===== src/rtl/nrf24_spi_master.sv =====
// nRF24L01 SPI mode-0 byte master: one CSN-low window per start, command byte plus payload.
// SCK is derived from clk_50 by a half-period divider; all pins are registered.
module nrf24_spi_master #(
    parameter int CLK_DIV = 3,
    parameter int MAX_LEN = 33
) (
    input  logic       clk_50,
    input  logic       rst_n,
    input  logic       start,
    input  logic [5:0] len,
    input  logic [7:0] tx_data,
    input  logic       tx_valid,
    output logic       tx_ready,
    output logic [7:0] rx_data,
    output logic       rx_valid,
    output logic       busy,
    output logic       done,
    output logic       spi_sck,
    output logic       spi_mosi,
    input  logic       spi_miso,
    output logic       spi_csn
);
    localparam int            DW       = $clog2(CLK_DIV);
    localparam logic [DW-1:0] DIV_LAST = DW'(CLK_DIV - 1);
    localparam logic [5:0]    LEN_MAX  = 6'(MAX_LEN);

    typedef enum logic [2:0] {IDLE, CSN_SETUP, LOAD, SHIFT, CSN_HOLD, GAP} state_t;
    state_t state, state_next;

    logic [DW-1:0] div_cnt, div_cnt_d, div_next;
    logic [2:0]    bit_cnt, bit_cnt_d;
    logic [5:0]    byte_cnt, byte_cnt_d;
    logic [7:0]    tx_shift, tx_shift_d;
    logic [7:0]    rx_shift, rx_shift_d;
    logic [7:0]    rx_data_d;
    logic          gap_half, gap_half_d;
    logic          tx_ready_d, rx_valid_d, busy_d, done_d, sck_d, mosi_d, csn_d;
    logic          div_last, accept, handshake, sck_rise, sck_fall, byte_end, more_bytes;
    logic [5:0]    len_clamped;

    assign div_last    = (div_cnt == DIV_LAST);
    assign div_next    = div_last ? '0 : div_cnt + DW'(1);
    assign accept      = start && (len != 6'd0);
    assign handshake   = (state == LOAD) && tx_valid && tx_ready;
    assign sck_rise    = (state == SHIFT) && !spi_sck && div_last;
    assign sck_fall    = (state == SHIFT) && spi_sck && div_last;
    assign byte_end    = sck_fall && (bit_cnt == 3'd7);
    assign more_bytes  = (byte_cnt != 6'd1);
    assign len_clamped = (len > LEN_MAX) ? LEN_MAX : len;

    always_ff @(posedge clk_50 or negedge rst_n) begin
        if (!rst_n) state <= IDLE;
        else        state <= state_next;
    end

    always_comb begin
        state_next = state;
        case (state)
            IDLE:      if (accept)                state_next = CSN_SETUP;
            CSN_SETUP: if (div_last)              state_next = LOAD;
            LOAD:      if (handshake)             state_next = SHIFT;
            SHIFT:     if (byte_end)              state_next = more_bytes ? LOAD : CSN_HOLD;
            CSN_HOLD:  if (div_last)              state_next = GAP;
            GAP:       if (div_last && gap_half)  state_next = IDLE;
            default:                              state_next = IDLE;
        endcase
    end

    // Next values of every registered output and datapath register.
    always_comb begin
        div_cnt_d  = '0;
        bit_cnt_d  = bit_cnt;
        byte_cnt_d = byte_cnt;
        tx_shift_d = tx_shift;
        rx_shift_d = rx_shift;
        rx_data_d  = rx_data;
        gap_half_d = gap_half;
        tx_ready_d = tx_ready;
        rx_valid_d = 1'b0;
        done_d     = 1'b0;
        busy_d     = busy;
        sck_d      = spi_sck;
        mosi_d     = spi_mosi;
        csn_d      = spi_csn;
        case (state)
            IDLE: begin
                if (accept) begin
                    csn_d      = 1'b0;
                    busy_d     = 1'b1;
                    byte_cnt_d = len_clamped;
                end
            end
            CSN_SETUP: begin
                div_cnt_d = div_next;
                if (div_last) tx_ready_d = 1'b1;
            end
            LOAD: begin
                if (handshake) begin
                    tx_ready_d = 1'b0;
                    tx_shift_d = tx_data;
                    mosi_d     = tx_data[7];
                    bit_cnt_d  = 3'd0;
                end
            end
            SHIFT: begin
                div_cnt_d = div_next;
                if (sck_rise) begin
                    sck_d      = 1'b1;
                    rx_shift_d = {rx_shift[6:0], spi_miso};
                end else if (sck_fall) begin
                    sck_d = 1'b0;
                    // Last fall closes the byte; the next byte's request overlaps rx_valid.
                    if (bit_cnt == 3'd7) begin
                        rx_data_d  = rx_shift;
                        rx_valid_d = 1'b1;
                        byte_cnt_d = byte_cnt - 6'd1;
                        mosi_d     = 1'b0;
                        tx_ready_d = more_bytes;
                    end else begin
                        bit_cnt_d  = bit_cnt + 3'd1;
                        mosi_d     = tx_shift[6];
                        tx_shift_d = {tx_shift[6:0], 1'b0};
                    end
                end
            end
            CSN_HOLD: begin
                div_cnt_d = div_next;
                if (div_last) begin
                    csn_d      = 1'b1;
                    gap_half_d = 1'b0;
                end
            end
            GAP: begin
                div_cnt_d = div_next;
                if (div_last) begin
                    gap_half_d = 1'b1;
                    if (gap_half) begin
                        done_d = 1'b1;
                        busy_d = 1'b0;
                    end
                end
            end
            default: ;
        endcase
    end

    always_ff @(posedge clk_50 or negedge rst_n) begin
        if (!rst_n) begin
            div_cnt  <= '0;
            bit_cnt  <= 3'd0;
            byte_cnt <= 6'd0;
            tx_shift <= 8'h00;
            rx_shift <= 8'h00;
            rx_data  <= 8'h00;
            gap_half <= 1'b0;
            tx_ready <= 1'b0;
            rx_valid <= 1'b0;
            busy     <= 1'b0;
            done     <= 1'b0;
            spi_sck  <= 1'b0;
            spi_mosi <= 1'b0;
            spi_csn  <= 1'b1;
        end else begin
            div_cnt  <= div_cnt_d;
            bit_cnt  <= bit_cnt_d;
            byte_cnt <= byte_cnt_d;
            tx_shift <= tx_shift_d;
            rx_shift <= rx_shift_d;
            rx_data  <= rx_data_d;
            gap_half <= gap_half_d;
            tx_ready <= tx_ready_d;
            rx_valid <= rx_valid_d;
            busy     <= busy_d;
            done     <= done_d;
            spi_sck  <= sck_d;
            spi_mosi <= mosi_d;
            spi_csn  <= csn_d;
        end
    end
endmodule


===== config.mk =====
export PLATFORM = asap7
export DESIGN_NAME = nrf24_spi_master
export DESIGN_NICKNAME = d
export VERILOG_FILES = /design/src/rtl/nrf24_spi_master.sv
export SDC_FILE = /design/constraint.sdc
export NUM_CORES = 1
export LEC_CHECK = 0
export BUFFER_PORTS_ARGS = -buffer_cell BUFx2_ASAP7_75t_R
export CAP_MARGIN = 5
export CORE_UTILIZATION = 45
export CORNER = BC
export CTS_BUF_LIST = BUFx4_ASAP7_75t_R BUFx8_ASAP7_75t_R BUFx16f_ASAP7_75t_R
export DETAILED_ROUTE_END_ITERATION = 6
export PLACE_DENSITY = 0.66
export SLEW_MARGIN = 20
export SYNTH_ARGS = -nofsm -noshare
export SYNTH_HDL_FRONTEND = slang
export SYNTH_SLANG_ARGS = --single-unit

===== constraint.sdc =====
# times in ps, capacitances in fF
create_clock -name clk_50 -period 250 [get_ports clk_50]
set_clock_uncertainty 15 [all_clocks]
set_input_delay 12.5 -clock clk_50 [delete_from_list [all_inputs] [get_ports clk_50]]
set_output_delay 12.5 -clock clk_50 [all_outputs]
set_load 1 [all_outputs]

===== asap7_excerpts/config.mk =====
# Some lines of asap7/config.mk
# The design's config.mk overrides what is set with ?=.
export DONT_USE_CELLS          = *x1p*_ASAP7* *xp*_ASAP7*
export DONT_USE_CELLS          += SDF* ICG*
export IO_PLACER_H             ?= M4
export IO_PLACER_V             ?= M5
export PLACE_DENSITY ?= 0.60
export MIN_ROUTING_LAYER       ?= M2
export MIN_CLK_ROUTING_LAYER   ?= M4
export MAX_ROUTING_LAYER       ?= M7

===== asap7_excerpts/tech.lef =====
# Some lines of asap7/lef/asap7_tech_1x_201209.lef
LAYER M1
  TYPE ROUTING ;
  DIRECTION VERTICAL ;
  PITCH 0.036 ;
  WIDTH 0.018 ;
END M1
LAYER M2
  TYPE ROUTING ;
  DIRECTION HORIZONTAL ;
  WIDTH 0.018 ;
  PITCH 0.045 0.036 ;
END M2
LAYER M3
  TYPE ROUTING ;
  DIRECTION VERTICAL ;
  PITCH 0.036 ;
  WIDTH 0.018 ;
END M3
LAYER M4
  TYPE ROUTING ;
  DIRECTION HORIZONTAL ;
  PITCH 0.048 ;
  WIDTH 0.024 ;
END M4
LAYER M5
  TYPE ROUTING ;
  DIRECTION VERTICAL ;
  PITCH 0.048 ;
  WIDTH 0.024 ;
END M5
LAYER M6
  TYPE ROUTING ;
  DIRECTION HORIZONTAL ;
  PITCH 0.064 ;
  WIDTH 0.032 ;
END M6
LAYER M7
  TYPE ROUTING ;
  DIRECTION VERTICAL ;
  PITCH 0.064 ;
  WIDTH 0.032 ;
  TYPE ROUTING ;
  DIRECTION VERTICAL ;
END M7
# Some lines of asap7/lef/asap7sc7p5t_28_R_1x_220121a.lef
SITE asap7sc7p5t
  CLASS CORE ;
  SIZE 0.054 BY 0.270 ;
END asap7sc7p5t

===== asap7_excerpts/setRC.tcl =====
# Some lines of asap7/setRC.tcl
# kohm/um and fF/um, for estimates until the routed wires are extracted.
set_layer_rc -layer M2 -resistance 4.62311E-02 -capacitance 1.84542E-01
set_layer_rc -layer M3 -resistance 3.63251E-02 -capacitance 1.53955E-01
set_layer_rc -layer M4 -resistance 2.03083E-02 -capacitance 1.89434E-01
set_layer_rc -layer M5 -resistance 1.93005E-02 -capacitance 1.71593E-01
set_layer_rc -layer M6 -resistance 1.18619E-02 -capacitance 1.76146E-01
set_layer_rc -layer M7 -resistance 1.25311E-02 -capacitance 1.47030E-01
set_wire_rc -signal -resistance 3.23151E-02 -capacitance 1.73323E-01
set_wire_rc -clock -resistance 5.13971E-02 -capacitance 1.44549E-01

===== asap7_excerpts/cells.lib =====
/* Excerpt of the cell library that the flow read, with its values unchanged. Cells: for some kinds
   of gate, the type with the most instances after synthesis of run 1. It also covers part of the
   worst setup path after synthesis of run 1. Delay tables are given for some arcs of that path, cut
   to the rows and columns near its slews and loads. Of an arc's conditions, only those that set its
   delay on the path are kept. Units and nominal conditions, the same in each file, are given once.
   Other cells, attributes and tables are omitted. */
/* asap7/lib/NLDM/asap7sc7p5t_AO_RVT_FF_nldm_211120.lib.gz */
library (asap7sc7p5t_AO_RVT_FF_nldm_211120) {
  delay_model : table_lookup;
  capacitive_load_unit (1,ff);
  leakage_power_unit : "1pW";
  time_unit : "1ps";
  voltage_unit : "1V";
  nom_temperature : 0;
  nom_voltage : 0.77;
  operating_conditions (PVT_0P77V_0C) {
    process : 1;
    temperature : 0;
    voltage : 0.77;
  }
  lu_table_template (delay_template_7x7_x1) {
    variable_1 : input_net_transition;
    variable_2 : total_output_net_capacitance;
  }
  cell (AO211x2_ASAP7_75t_R) {
    area : 0.23328;
    pin (Y) {
      direction : output;
      function : "(A1 * A2) + (B) + (C)";
      timing () {
        related_pin : "A2";
        timing_sense : positive_unate;
        timing_type : combinational;
        cell_fall (delay_template_7x7_x1) {
          index_1 ("10, 20");
          index_2 ("1.44, 2.88, 5.76");
          values ( \
            "18.2362, 20.7187, 24.8494", \
            "19.9578, 22.4503, 26.5844" \
          );
        }
      }
    }
    pin (A1) {
      direction : input;
      capacitance : 0.99904;
      rise_capacitance : 0.983469;
      fall_capacitance : 0.99904;
    }
    pin (A2) {
      direction : input;
      capacitance : 0.946684;
      rise_capacitance : 0.937693;
      fall_capacitance : 0.946684;
    }
    pin (B) {
      direction : input;
      capacitance : 0.903784;
      rise_capacitance : 0.888468;
      fall_capacitance : 0.903784;
    }
    pin (C) {
      direction : input;
      capacitance : 0.944065;
      rise_capacitance : 0.944065;
      fall_capacitance : 0.942056;
    }
  }
}
/* asap7/lib/NLDM/asap7sc7p5t_INVBUF_RVT_FF_nldm_220122.lib.gz */
library (asap7sc7p5t_INVBUF_RVT_FF_nldm_211120) {
  lu_table_template (delay_template_7x7_x1) {
    variable_1 : input_net_transition;
    variable_2 : total_output_net_capacitance;
  }
  cell (BUFx2_ASAP7_75t_R) {
    area : 0.0729;
    pin (Y) {
      direction : output;
      function : "A";
      timing () {
        related_pin : "A";
        timing_sense : positive_unate;
        timing_type : combinational;
        cell_fall (delay_template_7x7_x1) {
          index_1 ("10, 20");
          index_2 ("5.76, 11.52");
          values ( \
            "21.0313, 27.9712", \
            "24.1683, 31.066" \
          );
        }
      }
    }
    pin (A) {
      direction : input;
      capacitance : 0.577042;
      rise_capacitance : 0.577042;
      fall_capacitance : 0.576706;
    }
  }
  cell (INVx1_ASAP7_75t_R) {
    area : 0.04374;
    leakage_power () {
      value : 32.6162;
    }
    pin (Y) {
      direction : output;
      function : "!A";
    }
    pin (A) {
      direction : input;
      capacitance : 0.683716;
      rise_capacitance : 0.683678;
      fall_capacitance : 0.683716;
    }
  }
}
/* asap7/lib/NLDM/asap7sc7p5t_OA_RVT_FF_nldm_211120.lib.gz */
library (asap7sc7p5t_OA_RVT_FF_nldm_211120) {
  lu_table_template (delay_template_7x7_x1) {
    variable_1 : input_net_transition;
    variable_2 : total_output_net_capacitance;
  }
  cell (OA21x2_ASAP7_75t_R) {
    area : 0.10206;
    leakage_power () {
      value : 118.393;
    }
    pin (Y) {
      direction : output;
      function : "(A1 * B) + (A2 * B)";
      timing () {
        related_pin : "B";
        timing_sense : positive_unate;
        timing_type : combinational;
        when : "(A1 * !A2)";
        cell_rise (delay_template_7x7_x1) {
          index_1 ("10, 20");
          index_2 ("1.44, 2.88");
          values ( \
            "17.1387, 19.688", \
            "18.9316, 21.4773" \
          );
        }
      }
    }
    pin (A1) {
      direction : input;
      capacitance : 0.618357;
      rise_capacitance : 0.61012;
      fall_capacitance : 0.618357;
    }
    pin (A2) {
      direction : input;
      capacitance : 0.64849;
      rise_capacitance : 0.64849;
      fall_capacitance : 0.648421;
    }
    pin (B) {
      direction : input;
      capacitance : 0.636321;
      rise_capacitance : 0.636321;
      fall_capacitance : 0.629252;
    }
  }
}
/* asap7/lib/NLDM/asap7sc7p5t_SIMPLE_RVT_FF_nldm_211120.lib.gz */
library (asap7sc7p5t_SIMPLE_RVT_FF_nldm_250407) {
  lu_table_template (delay_template_7x7) {
    variable_1 : input_net_transition;
    variable_2 : total_output_net_capacitance;
  }
  cell (AND2x2_ASAP7_75t_R) {
    area : 0.08748;
    cell_leakage_power : 91.3895;
    leakage_power () {
      value : 91.3895;
    }
    pin (Y) {
      direction : output;
      function : "(A * B)";
    }
    pin (A) {
      direction : input;
      capacitance : 0.565527;
      rise_capacitance : 0.565527;
      fall_capacitance : 0.554236;
    }
    pin (B) {
      direction : input;
      capacitance : 0.577011;
      rise_capacitance : 0.576139;
      fall_capacitance : 0.577011;
    }
  }
  cell (NAND2x1_ASAP7_75t_R) {
    area : 0.08748;
    cell_leakage_power : 73.0228;
    leakage_power () {
      value : 73.0228;
    }
    pin (Y) {
      direction : output;
      function : "(!A) + (!B)";
      timing () {
        related_pin : "B";
        timing_sense : negative_unate;
        timing_type : combinational;
        cell_rise (delay_template_7x7) {
          index_1 ("20, 40, 80");
          index_2 ("0.72, 1.44");
          values ( \
            "10.0462, 12.84", \
            "13.3297, 16.99", \
            "18.2496, 23.0692" \
          );
        }
      }
    }
    pin (A) {
      direction : input;
      capacitance : 1.07898;
      rise_capacitance : 1.07898;
      fall_capacitance : 1.04531;
    }
    pin (B) {
      direction : input;
      capacitance : 1.08055;
      rise_capacitance : 1.07894;
      fall_capacitance : 1.08055;
    }
  }
  cell (NOR3x1_ASAP7_75t_R) {
    area : 0.16038;
    pin (Y) {
      direction : output;
      function : "(!A * !B * !C)";
      timing () {
        related_pin : "B";
        timing_sense : negative_unate;
        timing_type : combinational;
        cell_fall (delay_template_7x7) {
          index_1 ("20, 40, 80");
          index_2 ("0.72, 1.44");
          values ( \
            "12.4117, 14.5672", \
            "15.9457, 18.6904", \
            "20.7883, 24.4235" \
          );
        }
      }
    }
    pin (A) {
      direction : input;
      capacitance : 1.43523;
      rise_capacitance : 1.43523;
      fall_capacitance : 1.43052;
    }
    pin (B) {
      direction : input;
      capacitance : 1.39649;
      rise_capacitance : 1.34722;
      fall_capacitance : 1.39649;
    }
    pin (C) {
      direction : input;
      capacitance : 1.3572;
      rise_capacitance : 1.30257;
      fall_capacitance : 1.3572;
    }
  }
  cell (OR4x1_ASAP7_75t_R) {
    area : 0.10206;
    pin (Y) {
      direction : output;
      function : "(A) + (B) + (C) + (D)";
      timing () {
        related_pin : "D";
        timing_sense : positive_unate;
        timing_type : combinational;
        cell_fall (delay_template_7x7) {
          index_1 ("5, 10, 20");
          index_2 ("1.44, 2.88");
          values ( \
            "28.3551, 33.0621", \
            "29.148, 33.85", \
            "30.6621, 35.3639" \
          );
        }
      }
    }
    pin (A) {
      direction : input;
      capacitance : 0.65693;
      rise_capacitance : 0.65693;
      fall_capacitance : 0.65538;
    }
    pin (B) {
      direction : input;
      capacitance : 0.613645;
      rise_capacitance : 0.602144;
      fall_capacitance : 0.613645;
    }
    pin (C) {
      direction : input;
      capacitance : 0.612334;
      rise_capacitance : 0.599666;
      fall_capacitance : 0.612334;
    }
    pin (D) {
      direction : input;
      capacitance : 0.630443;
      rise_capacitance : 0.61667;
      fall_capacitance : 0.630443;
    }
  }
}
/* asap7/lib/NLDM/asap7sc7p5t_SEQ_RVT_FF_nldm_220123.lib */
library (asap7sc7p5t_SEQ_RVT_FF_nldm_220123) {
  lu_table_template (delay_template_7x7) {
    variable_1 : input_net_transition;
    variable_2 : total_output_net_capacitance;
  }
  cell (DFFASRHQNx1_ASAP7_75t_R) {
    area : 0.37908;
    leakage_power () {
      value : 190.671;
    }
    pin (QN) {
      direction : output;
      function : "IQN";
      timing () {
        related_pin : "CLK";
        timing_sense : non_unate;
        timing_type : rising_edge;
        cell_rise (delay_template_7x7) {
          index_1 ("5, 10");
          index_2 ("2.88, 5.76, 11.52");
          values ( \
            "46.3054, 55.9834, 72.4464", \
            "47.8334, 57.5094, 74.0094" \
          );
        }
      }
    }
    pin (CLK) {
      direction : input;
      capacitance : 0.503152;
      rise_capacitance : 0.503152;
      fall_capacitance : 0.502958;
    }
    pin (D) {
      direction : input;
      capacitance : 0.623429;
      rise_capacitance : 0.623429;
      fall_capacitance : 0.620511;
    }
    pin (RESETN) {
      direction : input;
      capacitance : 0.802909;
      rise_capacitance : 0.802909;
      fall_capacitance : 0.800303;
    }
    pin (SETN) {
      direction : input;
      capacitance : 1.16446;
      rise_capacitance : 1.16211;
      fall_capacitance : 1.16446;
    }
    ff (IQN,IQNN) {
      clear : "!SETN";
      clocked_on : "CLK";
      next_state : "!D";
      preset : "!RESETN";
    }
  }
}

# Word level (Yosys, flattened, before mapping)
# Index checks and enable logic that the tools add are counted.
[word_totals]
ff_bits = 45
[op_classes]
n_addsub = 3
order_cmp = 1
eq_ne = 20
mux = 54
bitwise = 1
reduce_logical = 31
[ops]
columns = ["operator", "n"]
rows = [
  ["2-to-1 mux 3 bit", 11],
  ["2-to-1 mux 6 bit", 5],
  ["2-to-1 mux 7 bit", 4],
  ["2-to-1 mux 1 bit", 23],
  ["inequality test 2 bit, second input constant", 11],
  ["one-hot mux 3 bit (6 select lines)", 1],
  ["one-hot mux 7 bit (2 select lines)", 1],
  ["one-hot mux 6 bit (2 select lines)", 1],
  ["AND reduction 4 bit", 3],
  ["AND reduction 6 bit", 2],
  ["nonzero test 2 bit", 6],
  ["AND reduction 5 bit", 2],
  ["equality test 3 bit, second input constant", 3],
  ["logical AND 1 bit", 9],
  ["one-hot mux 1 bit (2 select lines)", 4],
  ["equality test 3 x 2 -> 1 bit, second input constant", 2],
  ["> comparator 6 bit, second input constant", 1],
  ["inequality test 6 x 1 -> 1 bit, second input constant", 1],
  ["one-hot mux 3 bit (2 select lines)", 1],
  ["AND reduction 3 bit", 2],
  ["nonzero test 6 bit", 1],
  ["subtractor 6 x 1 -> 6 bit, second input constant", 1],
  ["2-to-1 mux 2 bit", 2],
  ["AND reduction 2 bit", 2],
  ["other kinds (11)", 11],
]

# Depth between registers and ports, before layout
# Gate-level depths: netlist of run 1.
[depth]
word_depth = 6
depth_mapped = 8

# Least setup slack after synthesis of run 1
# OpenSTA, ideal clock, no wires.
[synth_timing]
kind = "flip-flop to flip-flop"
start = "reg bit_cnt[1]"
end = "reg tx_shift[3]"
arrival_time_ps = 173.6
required_time_ps = 220.3
setup_slack_ps = 46.8
stages_incl_launch_ff = 7
n_path_buf = 1
period_less_slack_ps = 203.2
path_cell_list = "DFFASRHQNx1 NOR3x1 OR4x1 AO211x2 BUFx2 NAND2x1 OA21x2"
[synth_via]
elab_chain_len = 3
[synth_lines]
columns = ["element", "line", "rtl"]
rows = [
  ["start, declared", "31", "logic [2:0] bit_cnt, bit_cnt_d;"],
  ["start signal, assigned", "165", "bit_cnt <= bit_cnt_d;"],
  ["equality test 3 bit", "113", "if (bit_cnt == 3'd7) begin"],
  ["inequality test 2 bit (no source line)", "-", ""],
  ["AND reduction 5 bit (no source line)", "-", ""],
  ["end signal, assigned", "167", "tx_shift <= tx_shift_d;"],
  ["end, declared", "33", "logic [7:0] tx_shift, tx_shift_d;"],
]
# Every way passes these cells.
# A chain may end at the register's enable or synchronous reset.

# Final worst setup path of run 1
[layout_timing]
start = "reg state[2]"
end = "reg tx_shift[0]"
[layout_via]
elab_chain_len = 5
word_cells_on_any_way = 15
[layout_lines]
columns = ["element", "line", "rtl"]
rows = [
  ["start, declared", "28", "state_t state, state_next;"],
  ["start signal, assigned", "53", "else state <= state_next;"],
  ["equality test 3 x 2 -> 1 bit, on equally long branches", "-", ""],
  ["logical AND 1 bit, on equally long branches (2 in a row)", "46, 44, 45", ""],
  ["inequality test 2 bit (no source line)", "-", ""],
  ["AND reduction 5 bit (no source line)", "-", ""],
]
# Parallel ways exist; a longest one is shown, timed or not.

# Cells and area after synthesis of run 1, for the excerpt's cell types
[synth_cell_usage]
columns = ["lib_cell", "n", "area_um2"]
rows = [
  ["DFFASRHQNx1", 45, 17.059],
  ["INVx1", 28, 1.225],
  ["NAND2x1", 26, 2.274],
  ["OA21x2", 25, 2.552],
  ["AND2x2", 16, 1.400],
  ["BUFx2", 4, 0.292],
  ["AO211x2", 3, 0.700],
  ["OR4x1", 3, 0.306],
  ["NOR3x1", 2, 0.321],
  ["other types (23)", 93, 9.754],
  ["total", 245, 35.881],
]

# Slew, load and delay along the worst setup path after synthesis of run 1
# OpenSTA, ideal clock, no wires.
[synth_path_start]
kind = "flip-flop to flip-flop"
launch_clock_arrival_ps = 0.0
[synth_arcs]
columns = ["lib_cell", "arc", "edge_in_out", "in_slew_ps", "fanout", "load_cap_fF", "arc_delay_ps"]
rows = [
  ["DFFASRHQNx1", "CLK to QN", "rise to rise", 0.0, 5, 4.53, 50.3],
  ["NOR3x1", "B to Y", "rise to fall", 36.8, 2, 1.25, 17.3],
  ["OR4x1", "D to Y", "fall to fall", 19.9, 2, 2.03, 32.6],
  ["AO211x2", "A2 to Y", "fall to fall", 17.0, 4, 3.22, 22.4],
  ["BUFx2", "A to Y", "fall to fall", 12.5, 10, 8.03, 24.6],
  ["NAND2x1", "B to Y", "fall to rise", 22.8, 1, 0.64, 10.2],
  ["OA21x2", "B to Y", "rise to rise", 12.9, 1, 0.62, 16.2],
]
[synth_capture]
arrival_time_ps = 173.6
required_time_ps = 220.3
setup_slack_ps = 46.8

==> results by group, run 1 <==
CTS
  – Num CTS Buffers: 5
  – Worst-Skew Late Latency: 45 ps
  – Root Buffer Master: BUFx4
  – Max Buffers Root-to-Sink: 2
  – Htree depth: 2
  – Clock slew seen by the registers of the worst setup and hold paths: 23 ps
  – CTS tree: built
  – Clock Sinks: 45

Drt
  – 1st-iter DRT viols: 65
  – Routed vias/inst: approximately 6.1
  – First-pass DRT Iterations: 3
  – Final WL: 658 um
  – DRC viols: 0
  – Routed Antenna Nets: 0
  – Via count: about 2,600
  – WL/cell: roughly 1.5 um

Final layout
  – Layout cell share with drive strength beyond 1: 39.6%
  – Synth-to-layout area growth: 26.7%
  – # diodes: 0
  – Most common cell after layout, fill and taps aside: BUFx2
  – Fin util: between 50% and 60%
  – Area occupied by multi-input gates: about 16 um^2
  – Commonest non-fill, non-tap cells in the layout: BUFx2, DFFASRHQNx1, TIEHIx1
  – Nets: between 300 and 400
  – Filler cells: between 400 and 500
  – Register area: between 15 and 20 um^2

Yosys
  – Simple-Gate Fraction of Synth Area: about 20%
  – Yosys warnings: 1
  – Xor and xnor area share after synthesis: around 1.3%
  – Flops & latches, synth: 45
  – Mapped cell area: 35.9 um^2
  – Synth Flop Type: DFFASRHQNx1
  – Main combinational cell family by area after synthesis: compound AO/OA/AOI/OAI gates
  – Synth async-reset ratio: 100%
  – Mean post-synth cell area: 0.146 um^2
  – Area fraction in compound gates after synthesis: 24.2%
  – Adder-Cell Fraction of Synth Area: 0%
  – Post-synthesis sequential area ratio: a little under half
  – Distinct cells, synth: 32
  – Post-synthesis cell count: between 200 and 250

Critical path
  – Critical Path AT: between 200 and 250 ps
  – Critical Path RT: 266 ps
  – CP peak stage delay: 73 ps
  – Critical path endpoint category: flop
  – Slowest cell on the critical path: DFFASRHQNx1
  – CP Class: flop to flop
  – Setup crit start kind: flop
  – Largest fanout on the critical path: 13
  – Critical-path cell list: AND3x2 > AO211x2 > AO32x1 > BUFx2

Run status
  – Status: finished with violations
  – Violated checks: hold timing

STA
  – Setup violations, final: 0
  – Hold slack: -1.38 ps
  – Tcrit/Tclk final: just over 90%
  – Endpoints failing hold: 10
  – Maximum clock frequency: between 4000 and 5000 MHz
  – Slew Viols, Final: 0
  – Setup TNS: 0 ps
  – Slew @ Worst Pin: approximately 100 ps
  – Slew headroom: between 60 and 70%
  – Unrepaired setup endpoints after global routing: false
  – Fin crit period: ~230 ps

Floorplanning
  – Placeable Area: between 70 and 80 um^2
  – Area of the die: between 100 and 150 um^2
  – Die H: around 11 um
  – Die W: approximately 11 um
  – Starting density of the core: around 47%
  – Row count: 32
  – I/O pin count: 34

Placement
  – DP HPWL: between 400 and 500 um
  – PortBufs: 33
  – Gpl congestion: between 0.5 and 0.6

Min path
  – Worst min path class: input pin to async pin

Global route
  – Global-route wire length before repair: roughly 1100 um
  – GRT Total Usage: 6.92%
  – Vias in the first global route: 2,473
  – Largest net degree at the start of global routing: 32
  – Residual overflow from global routing: 0

Power
  – Worst vdd ir: about 4.5 mV
  – Pwr/cell area: between 20,000 and 25,000 mW/mm^2
  – Leakage: 0.0227 uW

Run
  – Max-cap viol count: 0
-- sequential cells by signal, indices dropped and copies added (netlist names) --
name      cells
rx_data       8
rx_shift      8
tx_shift      7
byte_cnt      6
bit_cnt       3
state         3
div_cnt       2
busy          1
done          1
gap_half      1
rx_valid      1
spi_csn       1
spi_mosi      1
spi_sck       1
tx_ready      1
-- through the flow --
stage	hold slack, ps	setup slack, ps	std cells	cell area (um^2)	power, uW
floorplan	-28.3	46.8	289	37.8	757
global placement	13.1	35.4	381	41.6	807
detailed placement	12.8	33.7	381	41.6	811
CTS	0.0397	26.5	428	45.5	991
global route	0.231	17.0	428	45.5	1020
finish	-1.38	23.1	428	45.5	991
-- layout make-up --
| cell class | count | area share [%] |
|---|---|---|
| Sequential cell | 45 | 37.5 |
| Multi-Input combinational cell | 156 | 35.8 |
| Timing Repair Buffer | 79 | 12.9 |
| Tie cell | 45 | 4.33 |
| Tap cell | 64 | 4.10 |
| Inverter | 31 | 3.08 |
| Clock buffer | 5 | 1.12 |
| Clock inverter | 3 | 1.12 |
-- worst paths after layout --
check	slack (ps)	to	depth (start not counted)	startpoint
setup reg to reg	23	tx_shift[0]$_DFFE_PN0P_	4	state[2]$_DFFE_PN0P_
max in group asynchronous	160	spi_csn$_DFFE_PN1P_	5	rst_n
min in group clk_50	1	rx_shift[0]$_DFFE_PN0P_	5	spi_miso
setup / recovery	23	tx_shift[0]$_DFFE_PN0P_	4	state[2]$_DFFE_PN0P_
hold reg to reg	24	busy$_DFFE_PN0P_	1	busy$_DFFE_PN0P_
hold / removal	-1	tx_shift[6]$_DFFE_PN0P_	5	rst_n
-- Yosys cell counts, drive strengths merged, types with 4 or more instances --
cell       number  area share, %
DFFASRHQN      45             48
INV            31            3.9
NAND2          26            6.3
OA21           25            7.1
AND2           16            3.9
AOI21          13            4.2
BUF            12            3.0
AND3           11            2.8
AO21            9            2.2
OAI21           9            2.9
OR3             9            2.2
AND4            5            1.4
AO32            5            1.6
NOR2            4           0.98
-- routing by layer --
| metal | vias to the layer above | track usage [%] | part of all wire [%] | wire [um] |
|---|---|---|---|---|
| M1 | 1023 | - | - | - |
| M2 | 1442 | 15.4 | 39 | 256 |
| M3 | 132 | 14.6 | 52 | 339 |
| M4 | 23 | 1.83 | 6.4 | 42 |
| M5 | 0 | 1.79 | 3.0 | 20 |
| M6 | 0 | 0 | 0 | 0 |
| M7 | - | 0 | 0 | 0 |
-- worst max-delay path: cells and delay by family (launching register included) --
kind	cells	cell delay, ps
AO/OA/AOI/OAI	2	70
buffers and inverters	1	13
flip-flops	1	73
AND/OR/NAND/NOR	1	38
-- kinds of logic (layout without fill, tap and decap cells) --
kind of cell,Yosys count,in the layout
other,1,45
DFF,45,45
AOI/OAI and AO/OA,75,75
buffers and inverters,43,118
xor gates and xnor gates,3,3
and+or+nand+nor,78,78
-- power breakdown --
part	leakage [uW]	total, uW	switching (uW)	internal, uW
Sequential	0.00508	398	78.0	320
Clock	0.000621	164	106	58.4
Combinational	0.0170	429	216	212
Total	0.0227	991	400	591
-- what timing repair did --
item / 4_1_cts / 5_1_grt
endpoints found under the hold margin: 52 / 0
resized for setup: 0 / 0
setup buffers: 0 / 0
hold buffers: 39 / 0
No activity file was read; power rests on OpenSTA's default activity.
==> inputs of run 2 (changes only) <==
--- a/config.mk
+++ b/config.mk
@@ -9,9 +9,11 @@
 export CAP_MARGIN = 5
 export CORE_UTILIZATION = 45
 export CORNER = BC
-export CTS_BUF_LIST = BUFx4_ASAP7_75t_R BUFx8_ASAP7_75t_R BUFx16f_ASAP7_75t_R
+export CTS_BUF_LIST = BUFx8_ASAP7_75t_R BUFx16f_ASAP7_75t_R
+export CTS_CLUSTER_DIAMETER = 40
 export DETAILED_ROUTE_END_ITERATION = 6
 export PLACE_DENSITY = 0.66
+export SETUP_SLACK_MARGIN = 50.0
 export SLEW_MARGIN = 20
 export SYNTH_ARGS = -nofsm -noshare
 export SYNTH_HDL_FRONTEND = slang
==> run 2 against run 1 <==
The run now ends clean. Flip-flop and latch count unchanged. Fmax rose by 12%. Combinational power rose by 5.4%. Die area unchanged. Setup slack gained 25 ps. Critical path type unchanged.
==> results by group, run 2 (synthesis gave the netlist of run 1 again) <==
Final layout
  – Layout cell share with drive strength beyond 1: between 40% and 50%
  – Synth-to-layout area growth: 30.1%
  – Final instance count without filler cells: around 430
  – # diodes: 0
  – Nets: slightly below 400
  – Commonest non-fill, non-tap cells in the layout: BUFx2, DFFASRHQNx1, TIEHIx1
  – Most common cell after layout, fill and taps aside: BUFx2
  – Largest regs: rx_data (8), rx_shift (8), tx_shift (7)

Placement
  – Gpl congestion: ~0.5
  – PortBufs: 33
  – DP HPWL: around 460 um
  – Placed Cells: 380

Power
  – Worst vdd ir: 5.53 mV
  – Pwr/cell area: between 20,000 and 25,000 mW/mm^2
  – Int Power: 642 uW
  – Sw Pwr: between 300 and 400 uW
  – Logic pwr share: 43.5%
  – Net Sw Frac: between 30% and 40%
  – Clk pwr share: around a fifth
  – Flop pwr share: roughly 38%
  – Leakage: 0.0252 uW

CTS
  – Worst-Skew Late Latency: about 37 ps
  – CTS tree: built
  – Num CTS Buffers: 5
  – Clock slew seen by the registers of the worst setup and hold paths: 14 ps
  – Clock Sinks: 45
  – Root Buffer Master: BUFx8
  – Htree depth: 2
  – Max Buffers Root-to-Sink: 2

Critical path
  – Terminus of the critical flop-to-flop path: state[0]$_DFFE_PN0P_
  – Slowest cell on the critical path: DFFASRHQNx1
  – WP buf/inv: 0
  – Reg2Reg Setup Slack: 48 ps
  – Reg2reg start: bit_cnt[1]$_DFFE_PN0P_
  – Critical-path cell list: OR3x1 > OR4x1 > AND3x4 > OR5x1 > OAI21x1
  – Largest fanout on the critical path: 6
  – CP peak stage delay: around 47 ps
  – Critical Path AT: between 200 and 250 ps
  – CP Class: flop to flop
  – Critical Path RT: about 260 ps
  – FF-to-FF path depth: 5
  – Family with the most delay on the worst path: simple AND/OR/NAND/NOR gates
  – Setup crit start kind: flop
  – WP depth: 5
  – Critical path endpoint category: flop

Floorplanning
  – Area of the die: around 120 um^2
  – Starting density of the core: 46.9%
  – Die W: between 10 and 15 um
  – I/O pin count: 34
  – Placeable Area: ~77 um^2
  – Die H: around 11 um
  – Row count: 32

STA
  – Maximum clock frequency: around 5000 MHz
  – Setup violations, final: 0
  – Endpoints failing hold: 0
  – Slew @ Worst Pin: between 100 and 150 ps
  – Slew Viols, Final: 0
  – Setup TNS: 0 ps
  – Unrepaired setup endpoints after global routing: true
  – Tcrit/Tclk final: 80.9%
  – Slew headroom: approximately 65%
  – Fin crit period: 202 ps

Drt
  – Routed Antenna Nets: 0
  – Via count: around 2,600
  – WL/cell: 1.56 um
  – DRC viols: 0
  – First-pass DRT Iterations: 4
  – Routed vias/inst: just over 6
  – Final WL: a little under 700 um
  – 1st-iter DRT viols: 80

Min path
  – Hold depth: 4
  – Hold worst-path end: tx_shift[3]$_DFFE_PN0P_
  – HP Start: tx_data[3]
  – Worst min path class: input pin to flop

Global route
  – Residual overflow from global routing: 0
  – Largest net degree at the start of global routing: 35
  – GRT Total Usage: under 10%
  – Global-route wire length before repair: roughly 1100 um
  – M4 usage: 1.86%
  – Gr busiest metal: M2
  – GR Layer Usage M3: 14.4%
  – Vias in the first global route: 2,367
  – M2 Track Usage GR: approximately 15%

Run
  – Max-cap viol count: 0

Run status
  – Status: finished, final reports clean
## run 2: worst max-delay path by stage
stage / start / to / slack, ps
floorplan: bit_cnt[1]$_DFFE_PN0P_ / tx_shift[3]$_DFFE_PN0P_ / 52
global placement: state[2]$_DFFE_PN0P_ / byte_cnt[2]$_DFFE_PN0P_ / 35
detailed placement: state[2]$_DFFE_PN0P_ / byte_cnt[2]$_DFFE_PN0P_ / 35
CTS: state[0]$_DFFE_PN0P_ / spi_mosi$_DFFE_PN0P_ / 45
global route: bit_cnt[1]$_DFFE_PN0P_ / byte_cnt[0]$_DFFE_PN0P_ / 43
finish: bit_cnt[1]$_DFFE_PN0P_ / state[0]$_DFFE_PN0P_ / 48
## run 2: per-stage QoR
stage                     hold WS, ps  setup slack, ps  cell area, um^2  total power (uW)  util (%)
after CTS                       0.273             44.9             45.7              1020      59.8
after global placement           12.8             34.8             41.5               799      54.3
final                           0.407             47.8             46.7              1040      61.0
after floorplan                 -28.3             51.5             37.8               758         -
after global routing            0.310             43.4             46.7              1070      61.0
after detailed placement         13.3             35.2             41.5               803      54.3
## run 2: layer usage
layer	up-vias	routed length [um]
M6	0	0
M3	102	355
M5	0	29
M1	1038	-
M4	28	34
M7	-	0
M2	1478	258
## run 2: area by class of cell
cell class                 instances  area (um^2)
tie                               45         1.97
inverter                          31         1.43
tap                               64         1.87
clock buffer                       5        0.875
fill                             444         29.8
clock inverter                     3        0.248
sequential                        45         17.1
timing repair buffer              84         6.50
multi-input combinational        157         16.7
## run 2: tightest hold or removal path, delay by kind of cell
kind | cells | cell delay [ps]
AO/OA/AOI/OAI | 2 | 30
buffers and inverters | 2 | 22
## run 2: power groups by stage
stage	logic [uW]	clock network (uW)	registers, uW
after floorplan	374	0	384
after global placement	400	0	399
after detailed placement	404	0	399
after CTS	434	200	391
after global routing	471	207	396
final	452	198	390
## run 2: what timing repair did
action,CTS,global route
endpoints found under the hold margin,52,0
gates resized for setup,2,2
hold buffers,29,0
setup buffers,8,8
setup endpoints to repair,24,23
pin swaps,2,6
gates cloned,0,1
==> inputs of run 3 (changes only) <==
==> constraint.sdc (replaced) <==
# times in ps, capacitances in fF
create_clock -name clk_50 -period 200 [get_ports clk_50]
set_clock_uncertainty 15 [all_clocks]
set_input_delay 10 -clock clk_50 [delete_from_list [all_inputs] [get_ports clk_50]]
set_output_delay 10 -clock clk_50 [all_outputs]
set_load 1 [all_outputs]
==> run 3 against run 2 <==
Final cell count up 7.4%. Sequential power rose by 24%. Combinational power up 57%. Sequential share of layout area is 3.0 points lower. First-iteration DRC count fell by 31%. Flip-flop and latch count did not move. Wire length is 12% higher. Critical endpoint is now byte_cnt[1]$_DFFE_PN0P_. Highest routed layer unchanged.
==> results by group, run 3 (synthesis gave the netlist of run 1 again) <==
Run status
  – Status: finished, final reports clean

STA
  – Hold slack: 3.41 ps
  – Tcrit/Tclk final: 98.0%
  – Slew Viols, Final: 0
  – Setup violations, final: 0
  – Endpoints failing hold: 0
  – Slew headroom: 75.1%
  – Slew @ Worst Pin: about 80 ps
  – Setup TNS: 0 ps
  – Maximum clock frequency: around 5000 MHz
  – Unrepaired setup endpoints after global routing: true
  – Fin crit period: a little under 200 ps
  – Final WS setup: just under 4 ps

Placement
  – DP Area: 43.1 um^2
  – PortBufs: 33
  – DP HPWL: ~480 um
  – Place WS: 1.04 ps
  – Gpl congestion: between 0.5 and 0.6

CTS
  – Htree depth: 2
  – Num CTS Buffers: 5
  – Worst-Skew Late Latency: between 30 and 40 ps
  – Max Buffers Root-to-Sink: 2
  – Root Buffer Master: BUFx8
  – CTS tree: built
  – Clock slew seen by the registers of the worst setup and hold paths: between 10 and 15 ps
  – Clock Sinks: 45

Critical path
  – CP Class: flop to flop
  – Critical Path RT: about 220 ps
  – Setup crit start kind: flop
  – Critical Path AT: 214 ps
  – Critical path endpoint category: flop
  – Largest fanout on the critical path: 7

Final layout
  – Filler cells: 430
  – Fin util: ~66%
  – Largest regs: rx_data (8), rx_shift (8), tx_shift (7)
  – Design area: 50.8 um^2
  – Commonest non-fill, non-tap cells in the layout: BUFx2, DFFASRHQNx1, TIEHIx1
  – Most common cell after layout, fill and taps aside: BUFx2
  – Layout cell share with drive strength beyond 1: ~48%
  – # diodes: 0
  – Synth-to-layout area growth: 41.6%
  – Nets: between 400 and 500

Global route
  – M2 Track Usage GR: 16.5%
  – Global-route wire length before repair: between 1000 and 1500 um
  – Largest net degree at the start of global routing: 35
  – GRT Total Usage: around 7.7%
  – M4 usage: under 10%
  – GR Layer Usage M3: between 15 and 20%
  – Residual overflow from global routing: 0
  – Vias in the first global route: 2,695
  – Gr busiest metal: M3

Drt
  – Via count: roughly 2,800
  – Routed Antenna Nets: 0
  – Final WL: 758 um
  – First-pass DRT Iterations: 3
  – DRC viols: 0
  – Routed vias/inst: around 6.1
  – WL/cell: ~1.6 um
  – 1st-iter DRT viols: 55

Run
  – Max-cap viol count: 0

Floorplanning
  – Area of the die: roughly 120 um^2
  – Die H: about 11 um
  – I/O pin count: 34
  – Starting density of the core: roughly 47%
  – Row count: 32
  – Die W: between 10 and 15 um
  – Placeable Area: ~77 um^2

Power
  – Pwr/cell area: between 20,000 and 30,000 mW/mm^2
  – Leakage: ~0.03 uW
  – Worst vdd ir: 7.31 mV

Min path
  – Worst min path class: input pin to flop
-- run 3: changes by cell type in the layout (fill, tap and decap cells not counted), moves of 3 or more --
cell and delta:
BUFx3 +15, BUFx6f +8, AND2x2 -7, AND2x4 +7, BUFx2 +5, AND3x1 -3, AND3x2 +3, NAND2x1 -3
NAND2x2 +3
-- run 3: through the flow --
step                      power (uW)  cells
final                           1440    466
after global routing            1480    466
after CTS                       1400    455
after detailed placement        1040    393
after global placement          1040    393
after floorplan                 1000    289
-- run 3: path summary, 6_finish.rpt --
path	from	end	slack, ps	cells after the start
max	state[2]$_DFFE_PN0P_	byte_cnt[1]$_DFFE_PN0P_	4	6
min	tx_valid	tx_ready$_DFFE_PN0P_	3	4
max reg2reg	state[2]$_DFFE_PN0P_	byte_cnt[1]$_DFFE_PN0P_	4	6
min reg2reg	busy$_DFFE_PN0P_	busy$_DFFE_PN0P_	23	1
max in group asynchronous	rst_n	spi_sck$_DFFE_PN0P_	137	5
min in group asynchronous	rst_n	busy$_DFFE_PN0P_	5	5
-- run 3: layout make-up --
cell class                 count  area (um^2)  area share (%)
multi-input combinational    159         17.8            35.0
clock inverter                 3        0.248           0.488
timing repair buffer         112         9.35            18.4
sequential                    45         17.1            33.6
timing repair inverter         2        0.146           0.287
inverter                      31         1.49            2.93
tap                           64         1.87            3.67
tie                           45         1.97            3.87
clock buffer                   5        0.875            1.72
-- run 3: metal layers --
layer | up-vias | routed length [um]
M7 | - | 0
M1 | 1106 | -
M2 | 1547 | 262
M4 | 26 | 67
M5 | 0 | 25
M6 | 0 | 0
M3 | 159 | 402
-- run 3: timing repair --
action	CTS	global route
hold buffers	34	0
resized for setup	19	10
pin swaps	8	15
cloned	4	2
endpoints found under the hold margin	28	0
setup endpoints to repair	42	46
setup buffers	16	9
-- run 3: where the power goes --
part | internal (uW) | total (uW) | leakage (uW) | switching [uW]
logic | 374 | 710 | 0.0241 | 336
clock network | 122 | 250 | 0.000940 | 127
registers | 402 | 482 | 0.00508 | 80.0
-- run 3: critical path: stages (launching register included) --
cell and delay (ps):
DFFASRHQNx1 61, INVx2 13, OR3x2 33, BUFx6f 17, AND2x4 14, AO32x1 20
AO22x1 18
